**src/rtl/cb_cfg_loader.sv**
```systemverilog
// Purpose : framed, checksummed config writer for a column of connection boxes.
// Latency : checksum byte accepted at edge k -> cfg_out/done (or err) update at edge k+2.
// Backpress: s_ready is a function of state only; low for the single COMMIT/ERROR cycle.
//
// Ports:
//   clk, rst       clock; asynchronous active-high reset
//   s_data/s_valid/s_ready  byte stream, transfer on s_valid && s_ready
//   cfg_out        active config, CB i uses cfg_out[i*CFG_W +: CFG_W]
//   cfg_loaded     at least one frame committed since reset
//   done / err     one-cycle pulses on commit / checksum mismatch
//   busy           a frame is in progress
module cb_cfg_loader #(
   parameter int          CFG_W  = 10,
   parameter int          NUM_CB = 4,
   parameter logic [7:0]  SYNC   = 8'hA5
) (
   input  logic                      clk,
   input  logic                      rst,
   input  logic [7:0]                s_data,
   input  logic                      s_valid,
   output logic                      s_ready,
   output logic [CFG_W*NUM_CB-1:0]   cfg_out,
   output logic                      cfg_loaded,
   output logic                      done,
   output logic                      err,
   output logic                      busy
);

   localparam int TOTAL  = CFG_W * NUM_CB;
   localparam int NBYTES = (TOTAL + 7) / 8;
   localparam int SH_W   = 8 * NBYTES;
   localparam int CNT_W  = $clog2(NBYTES + 1);

   typedef enum logic [2:0] {
      ST_SYNC,
      ST_PAYLOAD,
      ST_CHECK,
      ST_COMMIT,
      ST_ERROR
   } state_t;

   state_t             state_q, state_d;
   logic [CNT_W-1:0]   cnt_q, cnt_d;
   logic [7:0]         xor_q, xor_d;
   logic [SH_W-1:0]    shadow_q, shadow_d;
   logic [TOTAL-1:0]   cfg_q;
   logic               loaded_q;
   logic               done_q, err_q;
   logic               commit_pend_q, err_pend_q;
   logic               rdy_en_q;
   logic               accept;

   // Padding bits above TOTAL are checksummed but never reach cfg_out.
   if (SH_W > TOTAL) begin : g_pad
      logic unused_pad;
      assign unused_pad = ^shadow_q[SH_W-1:TOTAL];
   end

   // rdy_en_q holds s_ready low while in reset and for the edge that releases it.
   assign s_ready = rdy_en_q && ((state_q == ST_SYNC) || (state_q == ST_PAYLOAD) ||
                                 (state_q == ST_CHECK));
   assign accept  = s_valid && s_ready;
   assign busy    = (state_q != ST_SYNC);

   assign cfg_out    = cfg_q;
   assign cfg_loaded = loaded_q;
   assign done       = done_q;
   assign err        = err_q;

   always_comb begin
      state_d  = state_q;
      cnt_d    = cnt_q;
      xor_d    = xor_q;
      shadow_d = shadow_q;
      case (state_q)
         ST_SYNC: begin
            if (accept && (s_data == SYNC)) begin
               state_d = ST_PAYLOAD;
               cnt_d   = '0;
               xor_d   = '0;
            end
         end
         ST_PAYLOAD: begin
            // SYNC-valued bytes are plain data here; no resync.
            if (accept) begin
               for (int j = 0; j < NBYTES; j++) begin
                  if (cnt_q == CNT_W'(j)) shadow_d[8*j +: 8] = s_data;
               end
               xor_d = xor_q ^ s_data;
               cnt_d = cnt_q + CNT_W'(1);
               if (cnt_q == CNT_W'(NBYTES - 1)) state_d = ST_CHECK;
            end
         end
         ST_CHECK: begin
            if (accept) state_d = (s_data == xor_q) ? ST_COMMIT : ST_ERROR;
         end
         ST_COMMIT: state_d = ST_SYNC;
         ST_ERROR:  state_d = ST_SYNC;
         default:   state_d = ST_SYNC;
      endcase
   end

   always_ff @(posedge clk or posedge rst) begin
      if (rst) begin
         state_q       <= ST_SYNC;
         cnt_q         <= '0;
         xor_q         <= '0;
         shadow_q      <= '0;
         cfg_q         <= '0;
         loaded_q      <= 1'b0;
         done_q        <= 1'b0;
         err_q         <= 1'b0;
         commit_pend_q <= 1'b0;
         err_pend_q    <= 1'b0;
         rdy_en_q      <= 1'b0;
      end else begin
         state_q       <= state_d;
         cnt_q         <= cnt_d;
         xor_q         <= xor_d;
         shadow_q      <= shadow_d;
         rdy_en_q      <= 1'b1;
         // One pipeline stage after COMMIT/ERROR puts the result at k+2.
         // The shadow cannot change before then: the earliest next payload
         // byte lands at k+3.
         commit_pend_q <= (state_q == ST_COMMIT);
         err_pend_q    <= (state_q == ST_ERROR);
         done_q        <= commit_pend_q;
         err_q         <= err_pend_q;
         if (commit_pend_q) begin
            cfg_q    <= shadow_q[TOTAL-1:0];
            loaded_q <= 1'b1;
         end
      end
   end

endmodule

```
**config.mk**
```make
export PLATFORM = ihp-sg13g2
export DESIGN_NAME = cb_cfg_loader
export DESIGN_NICKNAME = d
export VERILOG_FILES = /design/src/rtl/cb_cfg_loader.sv
export SDC_FILE = /design/constraint.sdc
export NUM_CORES = 1
export LEC_CHECK = 0
export BUFFER_PORTS_ARGS = -buffer_cell sg13g2_buf_2
export CORE_ASPECT_RATIO = 0.5
export CORE_MARGIN = 20
export CORE_UTILIZATION = 56
export CTS_CLUSTER_DIAMETER = 80
export CTS_CLUSTER_SIZE = 5
export DETAILED_ROUTE_END_ITERATION = 6
export HOLD_SLACK_MARGIN = 0.02
export MAX_ROUTING_LAYER = Metal4
export PLACE_DENSITY = 0.78
export SKIP_LAST_GASP = 1
export SLEW_MARGIN = 20
export SYNTH_ARGS = -nofsm -noshare
export SYNTH_HDL_FRONTEND = slang
export SYNTH_SLANG_ARGS = --single-unit
```
**constraint.sdc**
```tcl
create_clock -name clk -period 2.9 [get_ports clk]
set_clock_uncertainty 0.05 [all_clocks]
set_input_delay 0.435 -clock clk [delete_from_list [all_inputs] [get_ports clk]]
set_output_delay 0.435 -clock clk [all_outputs]
set_load 0.01 [all_outputs]
```
==> results of run 1 <==
worst max path at each step:
stage / slack [ps] / start / depth (start not counted) / endpoint
floorplan: 490 / rst / 1 / cfg_loaded
global placement: 1190 / s_valid / 5 / shadow_q[16]
detailed placement: 1120 / s_valid / 5 / shadow_q[32]
CTS: 1340 / state_q[2] / 4 / shadow_q[35]
global route: 1220 / state_q[2] / 4 / shadow_q[35]
finish: 1310 / state_q[2] / 4 / shadow_q[35]
cells by family after synthesis:
kind of cell | count (synthesis) | share of synthesized area (%)
AO/OA/AOI/OAI | 25 | 3.30
flip-flops | 100 | 67.0
AND/OR/NAND/NOR | 56 | 7.61
buffers and inverters | 21 | 1.93
other | 1 | 0.0992
multiplexers | 81 | 20.1
through the flow:
stage                     instances  area (µm²)
after floorplan                 284        7320
after global placement          352        7900
after detailed placement        352        7900
after CTS                       381        8720
after global routing            381        8720
final                           381        8720
sequential cells by signal (all words and copies together), names as in the netlist:
register and cells:
commit_pend_q 1, err 1, rdy_en_q 1, cnt_q 3, shadow_q 40, state_q 3, cfg_out 40, xor_q 8
err_pend_q 1, done 1, cfg_loaded 1
cells in the mapped netlist:
master,n
a21o_1,3
a21oi_1,5
a22oi_1,2
and2_1,5
and3_1,1
and4_1,2
buf_1,10
buf_4,1
dfrbpq_1,100
inv_1,10
mux2_1,81
nand2_1,3
nand2b_1,6
nand2b_2,1
nand3b_1,1
nand4_1,1
nor2_1,5
nor2b_1,16
nor3_1,3
nor3_2,1
nor4_1,6
nor4_2,1
o21ai_1,15
or2_1,2
or2_2,1
or4_1,1
tiehi,1
metal layers:
layer	vias to the layer above	GRT usage, %
Metal5	-	-
Metal4	0	0
Metal3	43	11.5
Metal2	1142	17.1
Metal1	1259	-
power breakdown:
part	total [mW]	switching [mW]	internal, mW
Sequential	1.97	0.0322	1.94
Combinational	0.140	0.0798	0.0599
Clock	1.23	0.397	0.837
layout make-up:
class	count	area (µm²)	share of cell area, %
Multi-Input combinational cell	162	2270	26.0
Clock buffer	17	749	8.60
Clock inverter	12	65.3	0.749
Inverter	10	54.4	0.624
Timing Repair Buffer	79	673	7.72
Sequential cell	100	4900	56.2
Tie cell	1	7.26	0.0833
worst register-to-register path, stage by stage (launching register included):
cell,delay [ps]
dfrbpq_1,230
nand3b_1,290
nor4_1,370
buf_1,310
mux2_1,230
==> flow_summary.yaml, run 1 <==
run_status:
  status: "finished with violations"
  violations: "max-fanout violations"
floorplan:
  fp.dieArea_mm2: 0.0244
  die_h_um: 121
  ios: 56
  rows: 20
  core_area_mm2: 0.0122
  tapCellCount: 0
  fp.dieW_um: 202
  start_util_pct: 60.0
clock_network:
  htree_levels: 4
  clock_path_buffers: 2
  post_cts_resized: 0
  root_buffer: "buf_8"
  worstSkewPairLatency_ps: 290
  clk_pin_slew_ps: 30
  ctsHoldBuffers: 0
  postCtsSetupRepairBufs: 0
  cts_buffers: 17
  clock_sinks: 100
  cts_tree: "done"
final_layout:
  final_common_cell: "dfrbpq_1"
  nNetsFinal: 382
  final_cell_mix: "100 x dfrbpq_1, 81 x mux2_1, 55 x buf_2"
  utilization_pct: 71.5
  layout-drive-gt1-share_pct: 19.9
  n_fill_cell: 477
  diodes: 0
  layout-area-overhead-vs-synth_pct: 19.1
timing:
  worst-slew-pin-transition_ps: 470
  hold_viol: 0
  finalMaxSlewViolations: 0
  fin_ws_ps: 1310
  timing.fmax_ghz: 0.630
  setup_tns_ps: 0
  period_needed_ps: 1590
  finalSetupViolCount: 0
  rsz0062_at_grt: "false"
  slew_headroom_pct: 81.3
  holdWs_ps: 141
  drv_fanout: 1
  min_period_over_period_pct: 54.8
global_route:
  grt_pass1_wl_um: 19000
  grt_pass1_vias: 2729
  grtUsageTotal_pct: 9.75
  antenna_found_initial: 0
  overflow: 0
  grt_max_degree: 17
setup_path:
  crit_family: "simple AND/OR/NAND/NOR gates"
  path_cells: "nand3b_1, nor4_1, buf_1, mux2_1"
  reg2reg_depth: 4
  timing.rr.start: "state_q[2]"
  cp_data_required_time_ps: 3020
  critPathKind: "reg2reg"
  worstReg2RegEnd: "shadow_q[35]"
  slowest_stage: "nor4_1"
  crit_buf_inv: 1
  cp_slowest_stage_delay_ps: 370
  critPathCaptureType: "flip-flop"
  crit_arrival_ps: 1710
  start_kind: "flip-flop"
  crit_fanout: 8
  reg2reg_slack_ps: 1310
hold_path:
  min_path_cells: 0
  hp-start: "err_pend_q"
  hp-class: "reg2reg"
  min_to: "err"
run:
  maxCapViolations: 0
route:
  via_per_inst: 6.41
  wl_per_cell_um: 31.8
  drt-initial-drc-count: 101
  dr.pass1.iters: 4
  postRouteAntennaNets: 0
  metal2Wirelength_um: 6370
  wl_metal3_um: 5490
  routed.top_layer: "Metal4"
  drt-total-wl_um: 12100
  drcViolationCount: 0
  vias: 2444
  wl_metal4_um: 271
synthesis:
  synth_nets: 295
  yosys_register_bits: 100
  yosysSeqAreaShare_pct: 67.0
  syn_area_per_cell_um2: 25.8
  synth_warnings: 1
  yosysTopAreaCell: "dfrbpq_1"
  yosysTopAreaCellShare_pct: 67.0
  syn_area_mm2: 0.00732
  syn_inst: 284
  yosysUniqueCellTypes: 27
  synthTopCellsByArea: "dfrbpq_1 67%, mux2_1 20%, nor2b_1 2.0%"
pwr:
  power_density_mw_per_mm2: 384
  irDropWorstVdd_v: 0.00218
  power_mw: 3.34
  p_leak_nw: 289
placed_design:
  dpl.hpwl_um: 8780
  numPortBuffers: 55
  gp_congestion: 0.626
  pre_cts_ws_ps: 1120
Note: power is estimated with default switching activity, not from simulation.
==> run 2, diff against run 1 <==
--- a/config.mk
+++ b/config.mk
@@ -8,13 +8,13 @@
 export BUFFER_PORTS_ARGS = -buffer_cell sg13g2_buf_2
 export CORE_ASPECT_RATIO = 0.5
 export CORE_MARGIN = 20
-export CORE_UTILIZATION = 56
+export CORE_UTILIZATION = 51
 export CTS_CLUSTER_DIAMETER = 80
 export CTS_CLUSTER_SIZE = 5
 export DETAILED_ROUTE_END_ITERATION = 6
 export HOLD_SLACK_MARGIN = 0.02
 export MAX_ROUTING_LAYER = Metal4
-export PLACE_DENSITY = 0.78
+export PLACE_DENSITY = 0.75
 export SKIP_LAST_GASP = 1
 export SLEW_MARGIN = 20
 export SYNTH_ARGS = -nofsm -noshare
==> constraint.sdc (replaced) <==
create_clock -name clk -period 1.43 [get_ports clk]
set_clock_uncertainty 0.05 [all_clocks]
set_input_delay 0.2145 -clock clk [delete_from_list [all_inputs] [get_ports clk]]
set_output_delay 0.2145 -clock clk [all_outputs]
set_load 0.01 [all_outputs]
==> run 2 against run 1 <==
Compared with the run above: the flow still finishes with violations (max-fanout violations); largest cell class unchanged; maximum frequency rose by 19%; via count rose by 2.8%; first-iteration DRC count rose by 6.9%; critical endpoint is now cnt_q[0].
==> flow_summary.yaml, run 2 (synthesis gave the netlist of run 1 again) <==
run:
  maxCapViolations: 0
route:
  vias: 2512
  metal2Wirelength_um: 6810
  drcViolationCount: 0
  wl_per_cell_um: 31.5
  dr.pass1.iters: 4
  via_per_inst: 6.42
  drt-initial-drc-count: 108
  drt-total-wl_um: 12300
  wl_metal3_um: 5280
  postRouteAntennaNets: 0
  wl_metal4_um: 237
timing:
  min_period_over_period_pct: 93.5
  period_needed_ps: 1340
  setup_tns_ps: 0
  worst-slew-pin-transition_ps: 438
  finalSetupViolCount: 0
  hold_viol: 0
  timing.fmax_ghz: 0.748
  slew_headroom_pct: 82.5
  finalMaxSlewViolations: 0
  drv_fanout: 1
  rsz0062_at_grt: "false"
setup_path:
  slowest_stage: "nor4_1"
  critPathKind: "reg2reg"
  critPathCaptureType: "flip-flop"
  critPathLaunch: "state_q[2]"
  cp_data_required_time_ps: 1550
  crit_buf_inv: 1
  crit_family: "simple AND/OR/NAND/NOR gates"
  start_kind: "flip-flop"
  crit_fanout: 4
  crit_arrival_ps: 1450
  cp_slowest_stage_delay_ps: 250
  path_cells: "nand3b_1, buf_1, nor4_1, a21oi_1, mux2_1"
  timing.rr.start: "state_q[2]"
placed_design:
  numPortBuffers: 55
  place_area_mm2: 0.00803
  place_inst: 362
  gp_congestion: 0.616
  dpl.hpwl_um: 9050
final_layout:
  fin_cells: 391
  nNetsFinal: 392
  layout-area-overhead-vs-synth_pct: 20.9
  final_common_cell: "dfrbpq_1"
  regArea_mm2: 0.00490
  final_cell_mix: "100 x dfrbpq_1, 81 x mux2_1, 63 x buf_2"
  multi_input_area_mm2: 0.00227
  stdcell_area_mm2: 0.00885
  layout-drive-gt1-share_pct: 22.5
  n_fill_cell: 582
  diodes: 0
global_route:
  grtUsageTotal_pct: 9.14
  antenna_found_initial: 0
  grt_pass1_vias: 2714
  overflow: 0
  grt_max_degree: 17
  grt_pass1_wl_um: 19300
clock_network:
  htree_levels: 4
  clock_path_buffers: 2
  worstSkewPairLatency_ps: 290
  postCtsSetupRepairBufs: 0
  cts_buffers: 17
  cts_tree: "done"
  clk_pin_slew_ps: 30
  clock_sinks: 100
  root_buffer: "buf_8"
  ctsHoldBuffers: 0
  post_cts_resized: 0
pwr:
  p_leak_nw: 357
  irDropWorstVdd_v: 0.00481
  power_mw: 6.78
  power_density_mw_per_mm2: 767
run_status:
  status: "finished with violations"
  violations: "max-fanout violations"
floorplan:
  ios: 56
  rows: 21
  fp.dieArea_mm2: 0.0261
  fp.dieW_um: 209
  tapCellCount: 0
  start_util_pct: 54.5
  core_area_mm2: 0.0134
  die_h_um: 125
hold_path:
  hp-start: "s_valid"
  hp-class: "in2reg"
## run 2: cell types whose count changed in the layout (fill, tap and decap cells not counted)
cell / previous run / this run
buf_8: 1 / 3
buf_2: 55 / 63
buf_1: 24 / 23
buf_4: 0 / 1
inv_2: 0 / 1
inv_1: 22 / 21
## run 2: layer usage
layer / vias up / share of wire [%] / GRT usage (%)
Metal5: - / 0 / -
Metal4: 0 / 1.9 / 0
Metal3: 60 / 43 / 10.2
Metal2: 1167 / 55 / 16.9
Metal1: 1285 / - / -
## run 2: final timing paths
path / to / cells after the start / slack, ps
max: cnt_q[0] / 5 / 90
min in group asynchronous: cfg_out[37] / 2 / 160
min: state_q[2] / 4 / 120
min reg2reg: err / 0 / 150
max in group asynchronous: xor_q[3] / 4 / 740
max reg2reg: cnt_q[0] / 5 / 90
## run 2: cell type report
type / instances / area share [%]
flip-flops and latches: 100 / 55.4
multi-input cells: 162 / 25.6
repair buffers: 89 / 9.05
clock buffers: 17 / 8.47
clock inverters: 12 / 0.738
inverters: 10 / 0.636
tie cells: 1 / 0.0821
## run 2: worst register-to-register path: stages, from the launching register on
cell	delay, ps
dfrbpq_1	170
nand3b_1	180
buf_1	160
nor4_1	250
a21oi_1	230
mux2_1	170
## run 2: through the flow
step	hold WS (ps)	util [%]	setup slack (ps)
after floorplan	134	-	83.3
after global placement	134	59.9	51.5
after detailed placement	140	59.9	51.7
after CTS	104	65.9	127
after global routing	103	65.9	36.6
final	115	65.9	92.9
## run 2: power breakdown
group | internal [mW] | switching [mW]
clock network | 1.70 | 0.807
registers | 3.93 | 0.0644
logic | 0.125 | 0.156
total | 5.75 | 1.03
==> run 3, diff against run 2 <==
--- a/config.mk
+++ b/config.mk
@@ -6,15 +6,16 @@
 export NUM_CORES = 1
 export LEC_CHECK = 0
 export BUFFER_PORTS_ARGS = -buffer_cell sg13g2_buf_2
+export CAP_MARGIN = 5
 export CORE_ASPECT_RATIO = 0.5
 export CORE_MARGIN = 20
-export CORE_UTILIZATION = 51
+export CORE_UTILIZATION = 35
 export CTS_CLUSTER_DIAMETER = 80
 export CTS_CLUSTER_SIZE = 5
 export DETAILED_ROUTE_END_ITERATION = 6
 export HOLD_SLACK_MARGIN = 0.02
 export MAX_ROUTING_LAYER = Metal4
-export PLACE_DENSITY = 0.75
+export PLACE_DENSITY = 0.53
 export SKIP_LAST_GASP = 1
 export SLEW_MARGIN = 20
 export SYNTH_ARGS = -nofsm -noshare
==> run 3 against run 2 <==
Compared with the run above: the run still ends with max-fanout violations unresolved; design area is 0.74% higher; critical path depth unchanged; setup slack got worse by 14 ps; routed wire length grew 6.5%; hold slack lost 9.3 ps; cell count grew 1.3%; global-route usage is 2.0 points lower; core utilization down 22 points; non-clock buffer count rose by 5; register-to-register slack hardly changed; critical endpoint is now cnt_q[1]; largest cell class unchanged; largest power group unchanged; highest routed layer unchanged.
==> flow_summary.yaml, run 3 (synthesis gave the netlist of run 1 again) <==
run_status:
  status: "finished with violations"
  violations: "max-fanout violations"
route:
  via_per_inst: 6.23
  dr.pass1.iters: 4
  drt-total-wl_um: 13100
  wl_per_cell_um: 33.2
  vias: 2466
  drt-initial-drc-count: 96
  postRouteAntennaNets: 0
  drcViolationCount: 0
hold_path:
  hp-class: "in2reg"
  hp-start: "s_valid"
  min_to: "state_q[2]"
  min_path_cells: 4
floorplan:
  fp.dieW_um: 244
  start_util_pct: 36.5
  die_h_um: 142
  ios: 56
  core_area_mm2: 0.0200
  rows: 26
  fp.dieArea_mm2: 0.0348
  tapCellCount: 0
timing:
  setup_tns_ps: 0
  worst-slew-pin-transition_ps: 311
  min_period_over_period_pct: 94.5
  rsz0062_at_grt: "false"
  finalMaxSlewViolations: 0
  hold_viol: 0
  period_needed_ps: 1350
  fin_ws_ps: 79.2
  finalSetupViolCount: 0
  holdWs_ps: 106
  drv_fanout: 1
  slew_headroom_pct: 87.6
  timing.fmax_ghz: 0.740
clock_network:
  ctsHoldBuffers: 0
  clk_pin_slew_ps: 30
  post_cts_resized: 0
  clock_sinks: 100
  cts_tree: "done"
  postCtsSetupRepairBufs: 0
  worstSkewPairLatency_ps: 290
  cts_buffers: 17
  htree_levels: 4
  clock_path_buffers: 2
  root_buffer: "buf_8"
placed_design:
  place_area_mm2: 0.00810
  numPortBuffers: 55
  pre_cts_ws_ps: 37.3
  place_inst: 367
  dpl.hpwl_um: 9700
  gp_congestion: 0.571
setup_path:
  worstReg2RegEnd: "cnt_q[1]"
  cp_slowest_stage_delay_ps: 300
  critPathKind: "reg2reg"
  crit_arrival_ps: 1470
  critPathCaptureType: "flip-flop"
  critPathLaunch: "state_q[2]"
  slowest_stage: "a21o_1"
  timing.rr.start: "state_q[2]"
  crit_fanout: 8
  reg2reg_depth: 5
  reg2reg_slack_ps: 80
  start_kind: "flip-flop"
  path_cells: "nand3b_1, buf_1, nor4_1, a21o_1, o21ai_1"
  cp_data_required_time_ps: 1550
pwr:
  power_mw: 6.83
  p_leak_nw: 759
  power_density_mw_per_mm2: 766
  irDropWorstVdd_v: 0.00698
global_route:
  grt_pass1_vias: 2710
  grt_max_degree: 17
  grt_pass1_wl_um: 19600
  antenna_found_initial: 0
  grtUsageTotal_pct: 7.17
  overflow: 0
final_layout:
  multi_input_area_mm2: 0.00227
  n_fill_cell: 1144
  regArea_mm2: 0.00490
  final_common_cell: "dfrbpq_1"
  nNetsFinal: 397
  utilization_pct: 44.4
  final_cell_mix: "100 x dfrbpq_1, 81 x mux2_1, 58 x buf_2"
  layout-area-overhead-vs-synth_pct: 21.8
  stdcell_area_mm2: 0.00891
  fin_cells: 396
  diodes: 0
  layout-drive-gt1-share_pct: 22.0
run:
  maxCapViolations: 0
run 3: where the power goes:
group,switching (mW),internal (mW)
Sequential,0.0651,3.93
Clock,0.849,1.70
Combinational,0.153,0.130
run 3: how the worst max path moves through the flow:
stage | end | slack (ps) | cells past startpoint
after global routing | cnt_q[1] | 20 | 5
after CTS | cnt_q[1] | 110 | 5
after global placement | shadow_q[19] | 60 | 6
after floorplan | cfg_loaded | 80 | 1
final | cnt_q[1] | 80 | 5
after detailed placement | cnt_q[1] | 40 | 6
run 3: final cells by class:
cell class,instances,share of cell area (%)
Multi-Input combinational cell,162,25.5
Inverter,10,0.631
Tie cell,1,0.0814
Sequential cell,100,55.0
Clock inverter,12,0.733
Timing Repair Buffer,94,9.71
Clock buffer,17,8.41
run 3: critical path, delay by kind of cell (launching register included):
kind | cells | cell delay, ps
and+or+nand+nor | 2 | 470
AOI/OAI and AO/OA | 2 | 400
DFF | 1 | 180
buffers and inverters | 1 | 130
run 3: metal layers:
layer | part of all wire [%] | routed length [µm] | vias to the layer above | global-route usage [%]
Metal2 | 55 | 7190 | 1152 | 12.5
Metal5 | 0 | 0 | - | -
Metal1 | - | - | 1299 | -
Metal4 | 0.51 | 67 | 0 | 0
Metal3 | 45 | 5870 | 15 | 8.60
